===== config.mk =====
export PLATFORM = ihp-sg13g2
export DESIGN_NAME = pll_lock_supervisor
export DESIGN_NICKNAME = d
export VERILOG_FILES = /design/src/rtl/pll_lock_supervisor.sv
export SDC_FILE = /design/constraint.sdc
export NUM_CORES = 1
export LEC_CHECK = 0
export ABC_AREA = 1
export BUFFER_PORTS_ARGS = -buffer_cell sg13g2_buf_2
export CORE_MARGIN = 22
export CORE_UTILIZATION = 60
export DETAILED_ROUTE_END_ITERATION = 10
export GPL_ROUTABILITY_DRIVEN = 0
export PLACE_DENSITY = 0.9
export SYNTH_ARGS = -nofsm -noshare
export SYNTH_HDL_FRONTEND = slang
export SYNTH_SLANG_ARGS = --single-unit

===== constraint.sdc =====
create_clock -name REFERENCECLK -period 3.2 [get_ports REFERENCECLK]
set_input_delay 0.48 -clock REFERENCECLK [delete_from_list [all_inputs] [get_ports REFERENCECLK]]
set_output_delay 0.48 -clock REFERENCECLK [all_outputs]
set_load 0.02 [all_outputs]

===== src/rtl/pll_lock_supervisor.sv =====
// PLL reset sequencer and lock qualifier running on the reference clock.
// Latency: LOCK reaches the FSM after a 2-flop synchronizer; all outputs are registered.
// Backpressure: none; FORCE_RELOCK restarts the sequence from any state.
module pll_lock_supervisor #(
    parameter int HOLD_CYCLES   = 16,
    parameter int LOCK_TIMEOUT  = 14400,
    parameter int STABLE_CYCLES = 1440,
    parameter int MAX_RETRIES   = 7
) (
    input  logic       REFERENCECLK,
    input  logic       RESET,
    input  logic       LOCK,
    input  logic       FORCE_RELOCK,
    output logic       PLL_RESETB,
    output logic       SYS_RESET,
    output logic       READY,
    output logic       FAULT,
    output logic [2:0] RETRY_COUNT,
    output logic [7:0] LOSS_COUNT
);

    localparam int MAX_AB  = (HOLD_CYCLES > LOCK_TIMEOUT) ? HOLD_CYCLES : LOCK_TIMEOUT;
    localparam int MAX_CYC = (MAX_AB > STABLE_CYCLES) ? MAX_AB : STABLE_CYCLES;
    localparam int CW      = $clog2(MAX_CYC);

    localparam logic [CW-1:0] HOLD_LAST   = CW'(HOLD_CYCLES - 1);
    localparam logic [CW-1:0] TIMEOUT_LAST = CW'(LOCK_TIMEOUT - 1);
    localparam logic [CW-1:0] STABLE_LAST = CW'(STABLE_CYCLES - 1);
    localparam logic [2:0]    RETRY_MAX   = 3'(MAX_RETRIES);

    typedef enum logic [2:0] {
        S_HOLD,
        S_WAIT_LOCK,
        S_STABLE,
        S_RUN,
        S_FAULT
    } state_t;

    state_t          state;
    state_t          state_nxt;
    logic [CW-1:0]   cnt;
    logic            lock_m;
    logic            lock_s;
    logic [2:0]      retry_nxt;
    logic [7:0]      loss_nxt;
    logic            cnt_clr;
    logic            resetb_nxt;
    logic            sys_reset_nxt;
    logic            ready_nxt;
    logic            fault_nxt;

    always_ff @(posedge REFERENCECLK or posedge RESET) begin
        if (RESET) begin
            lock_m <= 1'b0;
            lock_s <= 1'b0;
        end else begin
            lock_m <= LOCK;
            lock_s <= lock_m;
        end
    end

    // State, shared counter and registered outputs all update on the same edge.
    always_ff @(posedge REFERENCECLK or posedge RESET) begin
        if (RESET) begin
            state       <= S_HOLD;
            cnt         <= '0;
            PLL_RESETB  <= 1'b0;
            SYS_RESET   <= 1'b1;
            READY       <= 1'b0;
            FAULT       <= 1'b0;
            RETRY_COUNT <= 3'd0;
            LOSS_COUNT  <= 8'd0;
        end else begin
            state       <= state_nxt;
            PLL_RESETB  <= resetb_nxt;
            SYS_RESET   <= sys_reset_nxt;
            READY       <= ready_nxt;
            FAULT       <= fault_nxt;
            RETRY_COUNT <= retry_nxt;
            LOSS_COUNT  <= loss_nxt;
            if (cnt_clr) begin
                cnt <= '0;
            end else if (state inside {S_HOLD, S_WAIT_LOCK, S_STABLE}) begin
                cnt <= cnt + 1'b1;
            end
        end
    end

    always_comb begin
        state_nxt = state;
        retry_nxt = RETRY_COUNT;
        case (state)
            S_HOLD: begin
                if (cnt == HOLD_LAST) state_nxt = S_WAIT_LOCK;
            end
            S_WAIT_LOCK: begin
                if (lock_s) begin
                    state_nxt = S_STABLE;
                end else if (cnt == TIMEOUT_LAST) begin
                    if (RETRY_COUNT == RETRY_MAX) begin
                        state_nxt = S_FAULT;
                    end else begin
                        state_nxt = S_HOLD;
                        retry_nxt = RETRY_COUNT + 3'd1;
                    end
                end
            end
            S_STABLE: begin
                // A dropout sends us back to waiting without charging a retry.
                if (!lock_s) begin
                    state_nxt = S_WAIT_LOCK;
                end else if (cnt == STABLE_LAST) begin
                    state_nxt = S_RUN;
                    retry_nxt = 3'd0;
                end
            end
            S_RUN: begin
                if (!lock_s) state_nxt = S_HOLD;
            end
            S_FAULT: begin
                state_nxt = S_FAULT;
            end
            default: begin
                state_nxt = S_HOLD;
            end
        endcase
        if (FORCE_RELOCK) begin
            state_nxt = S_HOLD;
            retry_nxt = 3'd0;
        end
    end

    // Loss counting is independent of FORCE_RELOCK so a coincident loss is never dropped.
    always_comb begin
        loss_nxt = LOSS_COUNT;
        if (state == S_RUN && !lock_s && LOSS_COUNT != 8'hFF) begin
            loss_nxt = LOSS_COUNT + 8'd1;
        end
        cnt_clr = FORCE_RELOCK || (state_nxt != state);
    end

    always_comb begin
        resetb_nxt    = !(state_nxt inside {S_HOLD, S_FAULT});
        sys_reset_nxt = (state_nxt != S_RUN);
        ready_nxt     = (state_nxt == S_RUN);
        fault_nxt     = (state_nxt == S_FAULT);
    end

endmodule


=== Yosys cells after proc, flatten, opt, wreduce, memory -nomap -nowiden ===
Cells that the tools add are included.

* Register bits: 34
* Output and inout bits: 15

* Add/sub/neg operators: 3
* Eq/ne operators: 18
* Mux-type cells: 18
* Reduce and logical (&&, ||, !) cells: 12

{| class="wikitable"
|+ Operators with widths
! cell !! number
|-
| 3-bit 2-to-1 mux || 14
|-
| 14-bit 2-to-1 mux || 2
|-
| 3-bit one-hot mux with 5 select lines || 1
|-
| 14-bit by 1-bit adder with 14-bit output, second input constant || 1
|-
| 14-bit by 11-bit equality test with 1-bit output, second input constant || 1
|-
| 14-bit equality test, second input constant || 1
|-
| 14-bit by 4-bit equality test with 1-bit output, second input constant || 1
|-
| 3-bit by 2-bit equality test with 1-bit output, second input constant || 3
|-
| 3-bit equality test, second input constant || 3
|-
| 3-bit by 2-bit != test with 1-bit output, second input constant || 3
|-
| 3-bit != test, second input constant || 3
|-
| 8-bit by 1-bit adder with 8-bit output, second input constant || 1
|-
| 8-bit != test, second input constant || 1
|-
| 3-bit zero test || 2
|-
| 3-bit one-hot mux with 2 select lines || 1
|-
| 6-bit AND reduction || 1
|-
| 3-bit nonzero test || 2
|-
| 2-bit nonzero test || 2
|-
| 3-bit by 1-bit adder with 3-bit output, second input constant || 1
|-
| 3-bit by 1-bit equality test with 1-bit output, second input constant || 1
|-
| 3-bit != test || 1
|-
| 1-bit logical AND || 2
|-
| 1-bit zero test || 2
|-
| 1-bit logical OR || 1
|}

=== Logic depth before layout (Yosys ltp) ===
Gate-level depths: netlist of the first run.

* Word-level depth: 9
* Gate-level depth with buffers: 12
* Mapped depth without buffers: 11

=== Least setup slack after synthesis of the first run ===
No wires, ideal clock.

* Kind: register to register
* Start point: reg cnt[0]
* End point: reg cnt[9]
* Library setup time: 0.119 ns
* Arrival time: 1.006 ns
* Data required time: 3.081 ns
* Setup slack: 2.075 ns
* Stages on the path, launching flop included: 11
* Path buffers: 1
* Cells stage by stage: dfrbpq_1 > nand2_2 > nor3_2 > nand3_1 > nand2_1 > and2_2 > nand2_2 > nand2_2 > nand2_2 > buf_8 > nor2_2

* Word-level cells in the longest chain between the ends: 8

{| class="wikitable"
|+ Ends and longest elaborated chain
! what !! line !! source
|-
| start, declared || 41 || <nowiki>logic [CW-1:0] cnt;</nowiki>
|-
| start signal, assigned || 84 || <nowiki>cnt <= cnt + 1'b1;</nowiki>
|-
| 14-bit by 11-bit equality test with 1-bit output / 14-bit equality test (equally long branches) || 112, 99 ||
|-
| 3-bit 2-to-1 mux (on tied branches) || 112, 99 ||
|-
| 3-bit 2-to-1 mux (on tied branches) || 110, 97 ||
|-
| 3-bit one-hot mux with 5 select lines || 92 || <nowiki>case (state)</nowiki>
|-
| 3-bit 2-to-1 mux || 127 || <nowiki>if (FORCE_RELOCK) begin</nowiki>
|-
| 3-bit != test || 139 || <nowiki>cnt_clr = FORCE_RELOCK || (state_nxt != state);</nowiki>
|-
| 1-bit logical OR || 139 ||
|-
| 14-bit 2-to-1 mux / 2-bit nonzero test (equally long branches) || - ||
|}

Parallel ways exist; a longest one is shown, timed or not. The select of a mux whose other input is x is not followed.
A chain may end at the register's enable or synchronous reset.

=== Worst setup path in the final report of the first run ===
* Start point: reg cnt[0]
* End point: reg cnt[0]

Same word-level chain as after synthesis.

==> results of run 1 <==
==> metal layers <==
| layer | vias up | share of wire [%] | global-route usage, % |
|---|---|---|---|
| Metal5 | - | 0 | 0 |
| Metal1 | 735 | - | - |
| Metal4 | 0 | 1.7 | 0.0697 |
| Metal3 | 29 | 46 | 7.99 |
| Metal2 | 593 | 52 | 12.6 |
==> per-stage QoR <==
step	hold WS, ns	instances	instance area (µm²)	setup WS [ns]
after global placement	0.185	225	3300	1.81
after floorplan	0.184	203	3130	1.94
final	0.198	241	3470	1.77
after CTS	0.200	241	3470	1.76
after global routing	0.201	241	3470	1.63
after detailed placement	0.189	225	3300	1.78
==> cell families (layout without fill, tap and decap cells) <==
group / after synthesis / in the layout / synth area share (%)
compound gates: 13 / 13 / 4.00
buf+inv: 27 / 65 / 5.46
xor+xnor: 16 / 16 / 7.43
simple gates: 114 / 114 / 31.4
flops: 33 / 33 / 51.7
==> worst max path at each step <==
stage | from | end | slack, ns | cells past startpoint
after floorplan | RESET | FAULT$_DFF_PP0_ | 1.94 | 1
after global placement | FORCE_RELOCK | cnt[2]$_DFFE_PP0P_ | 1.81 | 7
after detailed placement | cnt[0]$_DFFE_PP0P_ | cnt[1]$_DFFE_PP0P_ | 1.78 | 10
after CTS | cnt[0]$_DFFE_PP0P_ | cnt[0]$_DFFE_PP0P_ | 1.76 | 10
after global routing | cnt[0]$_DFFE_PP0P_ | cnt[1]$_DFFE_PP0P_ | 1.63 | 10
final | cnt[0]$_DFFE_PP0P_ | cnt[0]$_DFFE_PP0P_ | 1.77 | 10
==> sequential cells by signal, indices dropped and copies added, names as in the netlist, 2 cells and up <==
name         flops
cnt             14
LOSS_COUNT       8
RETRY_COUNT      3
state            2
==> power by group through the flow <==
stage               registers [W]  logic [W]  clock network (W)
floorplan                0.000579  0.0000182                  0
global placement         0.000578  0.0000280                  0
detailed placement       0.000578  0.0000285                  0
CTS                      0.000571  0.0000287           0.000213
global route             0.000571  0.0000318           0.000229
finish                   0.000571  0.0000280           0.000208
==> final cells by class <==
class	instances	area [µm²]	area share, %
sequential	33	1620	46.6
multi-input combinational	143	1340	38.6
timing repair buffer	23	200	5.75
inverter	26	147	4.23
clock buffer	9	131	3.76
clock inverter	7	38.1	1.10
==> critical path: cells and delay by family, from the launching register on <==
family	cells	cell delay (ns)
and+or+nand+nor	9	0.89
buffers and inverters	1	0.21
DFF	1	0.21
==> synth_stat cells (4+ instances only) <==
cell type and number:
o21ai_1 4, nor2_1 25, nor3_1 6, nor2_2 12, nand2b_1 4, nand2_2 6, nand2_1 37, a21oi_1 7
xnor2_1 13, inv_1 25, nand3_1 12, dfrbpq_1 33
==> impl_metrics.json, run 1 <==
{
  "layout_common_cells": "nand2_1, dfrbpq_1, inv_1, nor2_1, buf_2",
  "holdBufCountCts": 0,
  "core.rowCount": 18,
  "nWellTaps": 0,
  "hpwl_um": 3520,
  "antenna_found_initial": 0,
  "numCtsBuffers": 9,
  "grt_setup_unrepaired": "no",
  "cts.sinks": 33,
  "syn-num-nets": 207,
  "wl_metal4_um": 80,
  "p_int_w": 0.000686,
  "drv_fanout": 0,
  "worstSetupStartpointType": "flop",
  "fin_nets": 240,
  "clkPwrFrac_pct": 25.8,
  "drc": 0,
  "route.metal3.wl_um": 2130,
  "grt_pass1_vias": 1327,
  "grt_overflow": 0,
  "synth_top_cell_by_area": "dfrbpq_1",
  "finalSetupViolations": 0,
  "p_sw_w": 0.000122,
  "ys.warnings.count": 1,
  "metal2_length_um": 2390,
  "relSlewSlack_pct": 91.4,
  "finClkSkew_ns": 0.00601,
  "reg2reg_from": "cnt[0]$_DFFE_PP0P_",
  "ys_top_cells_by_area": "dfrbpq_1, nand2_1, xnor2_1",
  "layout-drive-gt1-share_pct": 20.7,
  "regToRegEndpoint": "cnt[0]$_DFFE_PP0P_",
  "min_to": "lock_s$_DFF_PP0_",
  "post_synth_inst_count": 203,
  "final-max-slew-violation-count": 0,
  "syn_area_per_cell_um2": 15.4,
  "port_buffers": 18,
  "hold_viol_final": 0,
  "cpMostUsedCell": "nand2_2",
  "tightest_slew_ns": 0.215,
  "seq_power_share_pct": 70.8,
  "power_density_nw_per_um2": 233,
  "post-cts-setup-buffers": 0,
  "leakage_nw": 107,
  "synth_top_flop_cell": "dfrbpq_1",
  "worstHoldPathType": "reg2reg",
  "required_ns": 3.29,
  "drt-pass1-iter-count": 4,
  "synth_top_area_share_pct": 51.7,
  "min_period_ns": 1.43,
  "ys_ff_latch": 33,
  "vias_per_cell": 5.63,
  "criticalPathCategory": "reg2reg",
  "cts-root-buf": "buf_4",
  "path_cells": "nand2_2 > nor3_2 > nand3_1 > nand2_1 > and2_2 > nand2_2 > nand2_2 > nand2_2 > buf_1 > nor2_1",
  "combPwrFrac_pct": 3.5,
  "die_w_um": 116,
  "grt_pass1_wl_um": 7550,
  "setup_tns_ns": 0,
  "routedWlPerCell_um": 19.1,
  "core_area_um2": 4900,
  "cp.arrival_ns": 1.52,
  "clk_latency_ns": 0.22,
  "cpMaxStageDelayCell": "dfrbpq_1",
  "slowest_delay_ns": 0.21,
  "die_area_um2": 13500,
  "layout_commonest_cell": "nand2_1",
  "grt_util_all_layers_pct": 5.01,
  "crit_fanout": 8,
  "antenna_cells_inserted": 0,
  "reg2reg_slack_ns": 1.77,
  "synth_seq_area_share_pct": 51.7,
  "pin_count": 19,
  "post-layout-total-power_w": 0.000808,
  "layout-area-overhead-vs-synth_pct": 11.0,
  "clkTransAtPathRegs_ns": 0.04,
  "maxCapViolCount": 0,
  "syn_area_um2": 3130,
  "vias": 1357,
  "fin_util_pct": 70.9,
  "floorplan.initialDensity_pct": 63.8,
  "worstHoldPathCells": 0,
  "cts_tree": "done",
  "postCtsResizedCells": 0,
  "hold_start": "lock_m$_DFF_PP0_",
  "wirelength_um": 4610,
  "ys_types": 24,
  "crit_path_end_kind": "flop",
  "swShare_pct": 15.1,
  "first_iter_violations": 76,
  "cts_max_path_buffers": 2,
  "ir_drop_uv": 1620,
  "cts_htree_levels": 3,
  "grt_max_degree": 9,
  "ant_nets": 0,
  "die_y_um": 116,
  "r2r_cells": 10,
  "fmax_mhz": 700,
  "fill_cells": 224,
  "outcome": "completed",
  "fin_crit_sh_pct": 44.7
}
No activity file was read; power rests on OpenSTA's default activity.
==> run 2, diff against run 1 <==
--- a/config.mk
+++ b/config.mk
@@ -8,10 +8,10 @@
 export ABC_AREA = 1
 export BUFFER_PORTS_ARGS = -buffer_cell sg13g2_buf_2
 export CORE_MARGIN = 22
-export CORE_UTILIZATION = 60
+export CORE_UTILIZATION = 58
 export DETAILED_ROUTE_END_ITERATION = 10
 export GPL_ROUTABILITY_DRIVEN = 0
-export PLACE_DENSITY = 0.9
+export PLACE_DENSITY = 0.87
 export SYNTH_ARGS = -nofsm -noshare
 export SYNTH_HDL_FRONTEND = slang
 export SYNTH_SLANG_ARGS = --single-unit
==> constraint.sdc (replaced) <==
create_clock -name REFERENCECLK -period 1.44 [get_ports REFERENCECLK]
set_input_delay 0.216 -clock REFERENCECLK [delete_from_list [all_inputs] [get_ports REFERENCECLK]]
set_output_delay 0.216 -clock REFERENCECLK [all_outputs]
set_load 0.02 [all_outputs]
==> run 2 against run 1 <==
  * Register-to-register slack lost 1.6 ns
  * Fmax grew 8.4%
  * Core utilization shrank 4.3 points
  * Via count shrank 0.74%
  * Count of clock-buffer cells in the layout is the same
  * Power grew 120%
  * Worst hold slack lost 0.12 ns
  * Clock power grew 120%
  * Sequential power grew 120%
  * Critical endpoint is now cnt[5]$_DFFE_PP0P_
  * Largest cell class unchanged
==> impl_metrics.json, run 2 (synthesized netlist as in run 1, its figures left out) <==
{
  "relSlewSlack_pct": 91.6,
  "largest_reg_flops": 14,
  "finalSetupViolations": 0,
  "required_ns": 1.54,
  "routedWlPerCell_um": 19.6,
  "min_to": "lock_m$_DFF_PP0_",
  "hold_viol_final": 0,
  "fill_cells": 262,
  "seq_power_share_pct": 70.8,
  "numCtsBuffers": 9,
  "crit_fanout": 5,
  "layout-drive-gt1-share_pct": 21.0,
  "power_density_nw_per_um2": 514,
  "grt_overflow": 0,
  "reg2reg_slack_ns": 0.12,
  "grt_util_all_layers_pct": 5.28,
  "nWellTaps": 0,
  "grt_max_degree": 9,
  "criticalPathCategory": "reg2reg",
  "core_area_um2": 5240,
  "antenna_cells_inserted": 0,
  "cts_max_path_buffers": 2,
  "clkPwrFrac_pct": 25.5,
  "p_int_w": 0.00153,
  "layout_commonest_cell": "nand2_1",
  "antenna_found_initial": 0,
  "pin_count": 19,
  "drv_fanout": 0,
  "fin_nets": 242,
  "final-max-slew-violation-count": 0,
  "layout-area-overhead-vs-synth_pct": 11.5,
  "worstHoldPathType": "in2reg",
  "floorplan.initialDensity_pct": 59.7,
  "p_sw_w": 0.000269,
  "core.rowCount": 19,
  "vias_per_cell": 5.54,
  "setup_tns_ns": 0,
  "holdBufCountCts": 0,
  "cp.arrival_ns": 1.42,
  "fin_crit_sh_pct": 91.6,
  "swShare_pct": 15.0,
  "min_period_ns": 1.32,
  "largest-register": "cnt",
  "grt_pass1_vias": 1356,
  "regToRegEndpoint": "cnt[5]$_DFFE_PP0P_",
  "ant_nets": 0,
  "layout_common_cells": "nand2_1, dfrbpq_1, inv_1, nor2_1, buf_2",
  "worstHoldPathCells": 1,
  "setup_slack_ns": 0.121,
  "leakage_nw": 127,
  "crit_path_end_kind": "flop",
  "r2r_cells": 10,
  "reg2reg_from": "cnt[0]$_DFFE_PP0P_",
  "cts_htree_levels": 3,
  "worstSetupStartpointType": "flop",
  "port_buffers": 18,
  "tightest_slew_ns": 0.210,
  "first_iter_violations": 52,
  "die_w_um": 117,
  "drc": 0,
  "drt-pass1-iter-count": 4,
  "wirelength_um": 4760,
  "cts-root-buf": "buf_4",
  "grt_setup_unrepaired": "no",
  "cts_tree": "done",
  "vias": 1347,
  "fmax_mhz": 758,
  "finClkSkew_ns": 0.00442,
  "cts.sinks": 33,
  "die_y_um": 117,
  "outcome": "completed",
  "largestRegisters": "cnt x14, LOSS_COUNT x8, RETRY_COUNT x3",
  "hold_start": "LOCK",
  "hpwl_um": 3630,
  "die_area_um2": 13800,
  "pre_cts_ws_ns": 0.0960,
  "clkTransAtPathRegs_ns": 0.04,
  "ir_drop_uv": 4080,
  "grt_pass1_wl_um": 7880,
  "combPwrFrac_pct": 3.7,
  "maxCapViolCount": 0,
  "clk_latency_ns": 0.22
}
==> run 2: cell count changes in the layout (fill, tap and decap cells not counted) <==
cell,change
buf_2,+1
buf_1,+1
==> run 2: per-stage QoR <==
step | std cells | hold slack (ns) | area, µm² | utilization [%] | total power, W
floorplan | 203 | 0.184 | 3130 | - | 0.00133
global placement | 226 | 0.188 | 3310 | 63.2 | 0.00135
detailed placement | 226 | 0.189 | 3310 | 63.2 | 0.00135
CTS | 242 | 0.0704 | 3480 | 66.4 | 0.00181
global route | 243 | 0.0531 | 3490 | 66.6 | 0.00185
finish | 243 | 0.0809 | 3490 | 66.6 | 0.00179
==> run 2: routing by layer <==
metal	GRT usage, %	routed length, µm	vias up	part of all wire [%]
Metal5	0	0	-	0
Metal4	0.277	265	0	5.6
Metal3	7.88	2020	45	42
Metal2	13.8	2480	566	52
Metal1	-	-	736	-
==> run 2: timing repair <==
item	4_1_cts	5_1_grt
gates resized for setup	0	1
endpoints found under the setup margin	0	9
setup buffers	0	1
==> run 2: worst max-delay path by stage <==
stage,from,endpoint,cells after the start
after floorplan,cnt[0]$_DFFE_PP0P_,cnt[9]$_DFFE_PP0P_,10
after global placement,cnt[0]$_DFFE_PP0P_,cnt[1]$_DFFE_PP0P_,10
after detailed placement,cnt[0]$_DFFE_PP0P_,cnt[2]$_DFFE_PP0P_,10
after CTS,cnt[0]$_DFFE_PP0P_,cnt[2]$_DFFE_PP0P_,10
after global routing,cnt[0]$_DFFE_PP0P_,RETRY_COUNT[1]$_DFFE_PP0P_,8
final,cnt[0]$_DFFE_PP0P_,cnt[5]$_DFFE_PP0P_,10
==> run 2: power by group through the flow <==
stage / Clock [W] / Sequential [W] / Combinational, W
CTS: 0.000474 / 0.00127 / 0.0000664
finish: 0.000457 / 0.00127 / 0.0000666
global placement: 0 / 0.00128 / 0.0000641
floorplan: 0 / 0.00129 / 0.0000403
detailed placement: 0 / 0.00128 / 0.0000654
global route: 0.000511 / 0.00127 / 0.0000733
==> run 2: cell type report <==
class | instances | area [µm²] | share of cell area, %
inverter | 26 | 147 | 4.21
clock inverter | 7 | 38.1 | 1.09
multi-input combinational | 143 | 1340 | 38.4
sequential | 33 | 1620 | 46.4
clock buffer | 9 | 131 | 3.75
timing repair buffer | 25 | 216 | 6.19
==> run 2: worst max-delay path: stages, from the launching register on <==
cell	delay, ns
dfrbpq_1	0.21
nand2_2	0.08
nor3_2	0.14
nand3_1	0.17
nand2_1	0.08
and2_2	0.12
nand2_2	0.06
nand2_2	0.04
nand2_2	0.07
buf_1	0.16
nor2_2	0.07
==> run 3, diff against run 2 <==
--- a/config.mk
+++ b/config.mk
@@ -7,11 +7,14 @@
 export LEC_CHECK = 0
 export ABC_AREA = 1
 export BUFFER_PORTS_ARGS = -buffer_cell sg13g2_buf_2
+export CELL_PAD_IN_SITES_DETAIL_PLACEMENT = 1
+export CELL_PAD_IN_SITES_GLOBAL_PLACEMENT = 1
 export CORE_MARGIN = 22
-export CORE_UTILIZATION = 58
+export CORE_UTILIZATION = 46
 export DETAILED_ROUTE_END_ITERATION = 10
 export GPL_ROUTABILITY_DRIVEN = 0
 export PLACE_DENSITY = 0.87
+export SLEW_MARGIN = 20
 export SYNTH_ARGS = -nofsm -noshare
 export SYNTH_HDL_FRONTEND = slang
 export SYNTH_SLANG_ARGS = --single-unit
==> run 3 against run 2 <==
  * Core utilization fell by 13 points
  * Largest cell class unchanged
  * Critical path depth did not move
  * Register-to-register slack improved by 0.02 ns
  * Count of clock-buffer cells in the layout did not move
  * Fmax rose by 1.3%
  * Cell area rose by 0.94%
  * Sequential power barely moved
  * Power rose by 0.58%
  * Sequential cell count did not move
  * Routed wire length rose by 8.4%
  * Global-route usage fell by 0.36 points
  * Clock skew fell by 0.00061 ns
==> impl_metrics.json, run 3 (synthesized netlist as in run 1, its figures left out) <==
{
  "antenna_found_initial": 0,
  "finClkSkew_ns": 0.00381,
  "die_w_um": 126,
  "floorplan.initialDensity_pct": 48.0,
  "vias": 1326,
  "grt_util_all_layers_pct": 4.92,
  "vias_per_cell": 5.43,
  "grt_overflow": 0,
  "tightest_slew_ns": 0.225,
  "grt_max_degree": 9,
  "crit_path_end_kind": "flop",
  "maxCapViolCount": 0,
  "dp.cells": 227,
  "min_period_ns": 1.30,
  "antenna_cells_inserted": 0,
  "cp.arrival_ns": 1.40,
  "largest_reg_flops": 14,
  "multi_input_comb_area_um2": 1340,
  "leakage_nw": 174,
  "worstHoldPathCells": 1,
  "setup_tns_ns": 0,
  "finalSetupViolations": 0,
  "cts.sinks": 33,
  "criticalPathCategory": "reg2reg",
  "die_y_um": 126,
  "hold_viol_final": 0,
  "clk_latency_ns": 0.22,
  "cts-root-buf": "buf_4",
  "layout-drive-gt1-share_pct": 22.1,
  "ant_nets": 0,
  "cts_max_path_buffers": 2,
  "ir_drop_uv": 5400,
  "grt_pass1_vias": 1453,
  "core.rowCount": 21,
  "drt-pass1-iter-count": 4,
  "drv_fanout": 0,
  "relSlewSlack_pct": 91.0,
  "hpwl_um": 4140,
  "hold_start": "LOCK",
  "pin_count": 19,
  "port_buffers": 18,
  "largest-register": "cnt",
  "grt_pass1_wl_um": 8680,
  "clkTransAtPathRegs_ns": 0.04,
  "routedWlPerCell_um": 21.2,
  "seqCellArea_um2": 1620,
  "fin_crit_sh_pct": 90.4,
  "numCtsBuffers": 9,
  "power_density_nw_per_um2": 513,
  "required_ns": 1.53,
  "wirelength_um": 5170,
  "layout_commonest_cell": "nand2_1",
  "layout_common_cells": "nand2_1, dfrbpq_1, inv_1, nor2_1, buf_2",
  "nWellTaps": 0,
  "largestRegisters": "cnt x14, LOSS_COUNT x8, RETRY_COUNT x3",
  "fill_cells": 467,
  "cp-startpoint": "cnt[2]$_DFFE_PP0P_",
  "cts_htree_levels": 3,
  "layout.cells.non_filler": 244,
  "worstHoldPathType": "in2reg",
  "core_area_um2": 6520,
  "drc": 0,
  "reg2reg_from": "cnt[2]$_DFFE_PP0P_",
  "worstSetupStartpointType": "flop",
  "r2r_cells": 10,
  "cts_tree": "done",
  "layout-area-overhead-vs-synth_pct": 12.6,
  "die_area_um2": 16000,
  "fmax_mhz": 768,
  "first_iter_violations": 59,
  "outcome": "completed",
  "final-max-slew-violation-count": 0,
  "grt_setup_unrepaired": "no",
  "crit_fanout": 8,
  "fin_nets": 243
}
run 3: layer usage:
layer   vias to the layer above  GRT usage, %  wire [µm]
Metal1                      742             -          -
Metal2                      572          12.8       2850
Metal3                       12          7.52       2240
Metal4                        0             0         75
Metal5                        -             0          0
run 3: final timing paths:
kind | slack [ns] | endpoint
max | 0.14 | cnt[13]$_DFFE_PP0P_
min | 0.08 | lock_m$_DFF_PP0_
max reg2reg | 0.14 | cnt[13]$_DFFE_PP0P_
min in group asynchronous | 0.37 | cnt[12]$_DFFE_PP0P_
min reg2reg | 0.20 | lock_s$_DFF_PP0_
max in group asynchronous | 0.78 | cnt[13]$_DFFE_PP0P_
run 3: area by class of cell:
| cell class | count | area share [%] |
|---|---|---|
| repair buffers | 26 | 7.06 |
| clock inverters | 7 | 1.08 |
| clock buffers | 9 | 3.71 |
| inverters | 26 | 4.18 |
| multi-input cells | 143 | 38.0 |
| flip-flops and latches | 33 | 45.9 |
run 3: metrics by stage:
step | utilization (%) | cell area, µm² | hold slack (ns) | total power, W | worst slack [ns]
4_1_cts | 53.8 | 3500 | 0.0728 | 0.00182 | 0.0741
3_5_place_dp | 51.2 | 3330 | 0.185 | 0.00135 | 0.105
6_report | 54.0 | 3520 | 0.0827 | 0.00180 | 0.138
5_1_grt | 54.0 | 3520 | 0.0591 | 0.00186 | 0.00613
3_3_place_gp | 51.2 | 3330 | 0.186 | 0.00135 | 0.184
2_1_floorplan | - | 3130 | 0.184 | 0.00133 | 0.315
run 3: what timing repair did:
item / in CTS / in global routing
gates resized for setup: 0 / 3
setup buffers: 0 / 1
endpoints found under the setup margin: 0 / 15
hold buffers: 0 / 0
run 3: power breakdown:
group	internal, W	switching [W]
Combinational	0.0000284	0.0000396
Sequential	0.00126	0.0000133
Clock	0.000243	0.000223
run 3: worst max-delay path, stage by stage (launching register included):
cell and delay, ns:
dfrbpq_1 0.22, nand2_2 0.07, nor3_2 0.15, nand3_1 0.18, nand2_1 0.08, and2_2 0.12
nand2_2 0.06, nand2_2 0.04, nand2_2 0.05, buf_2 0.13, nor2_1 0.07
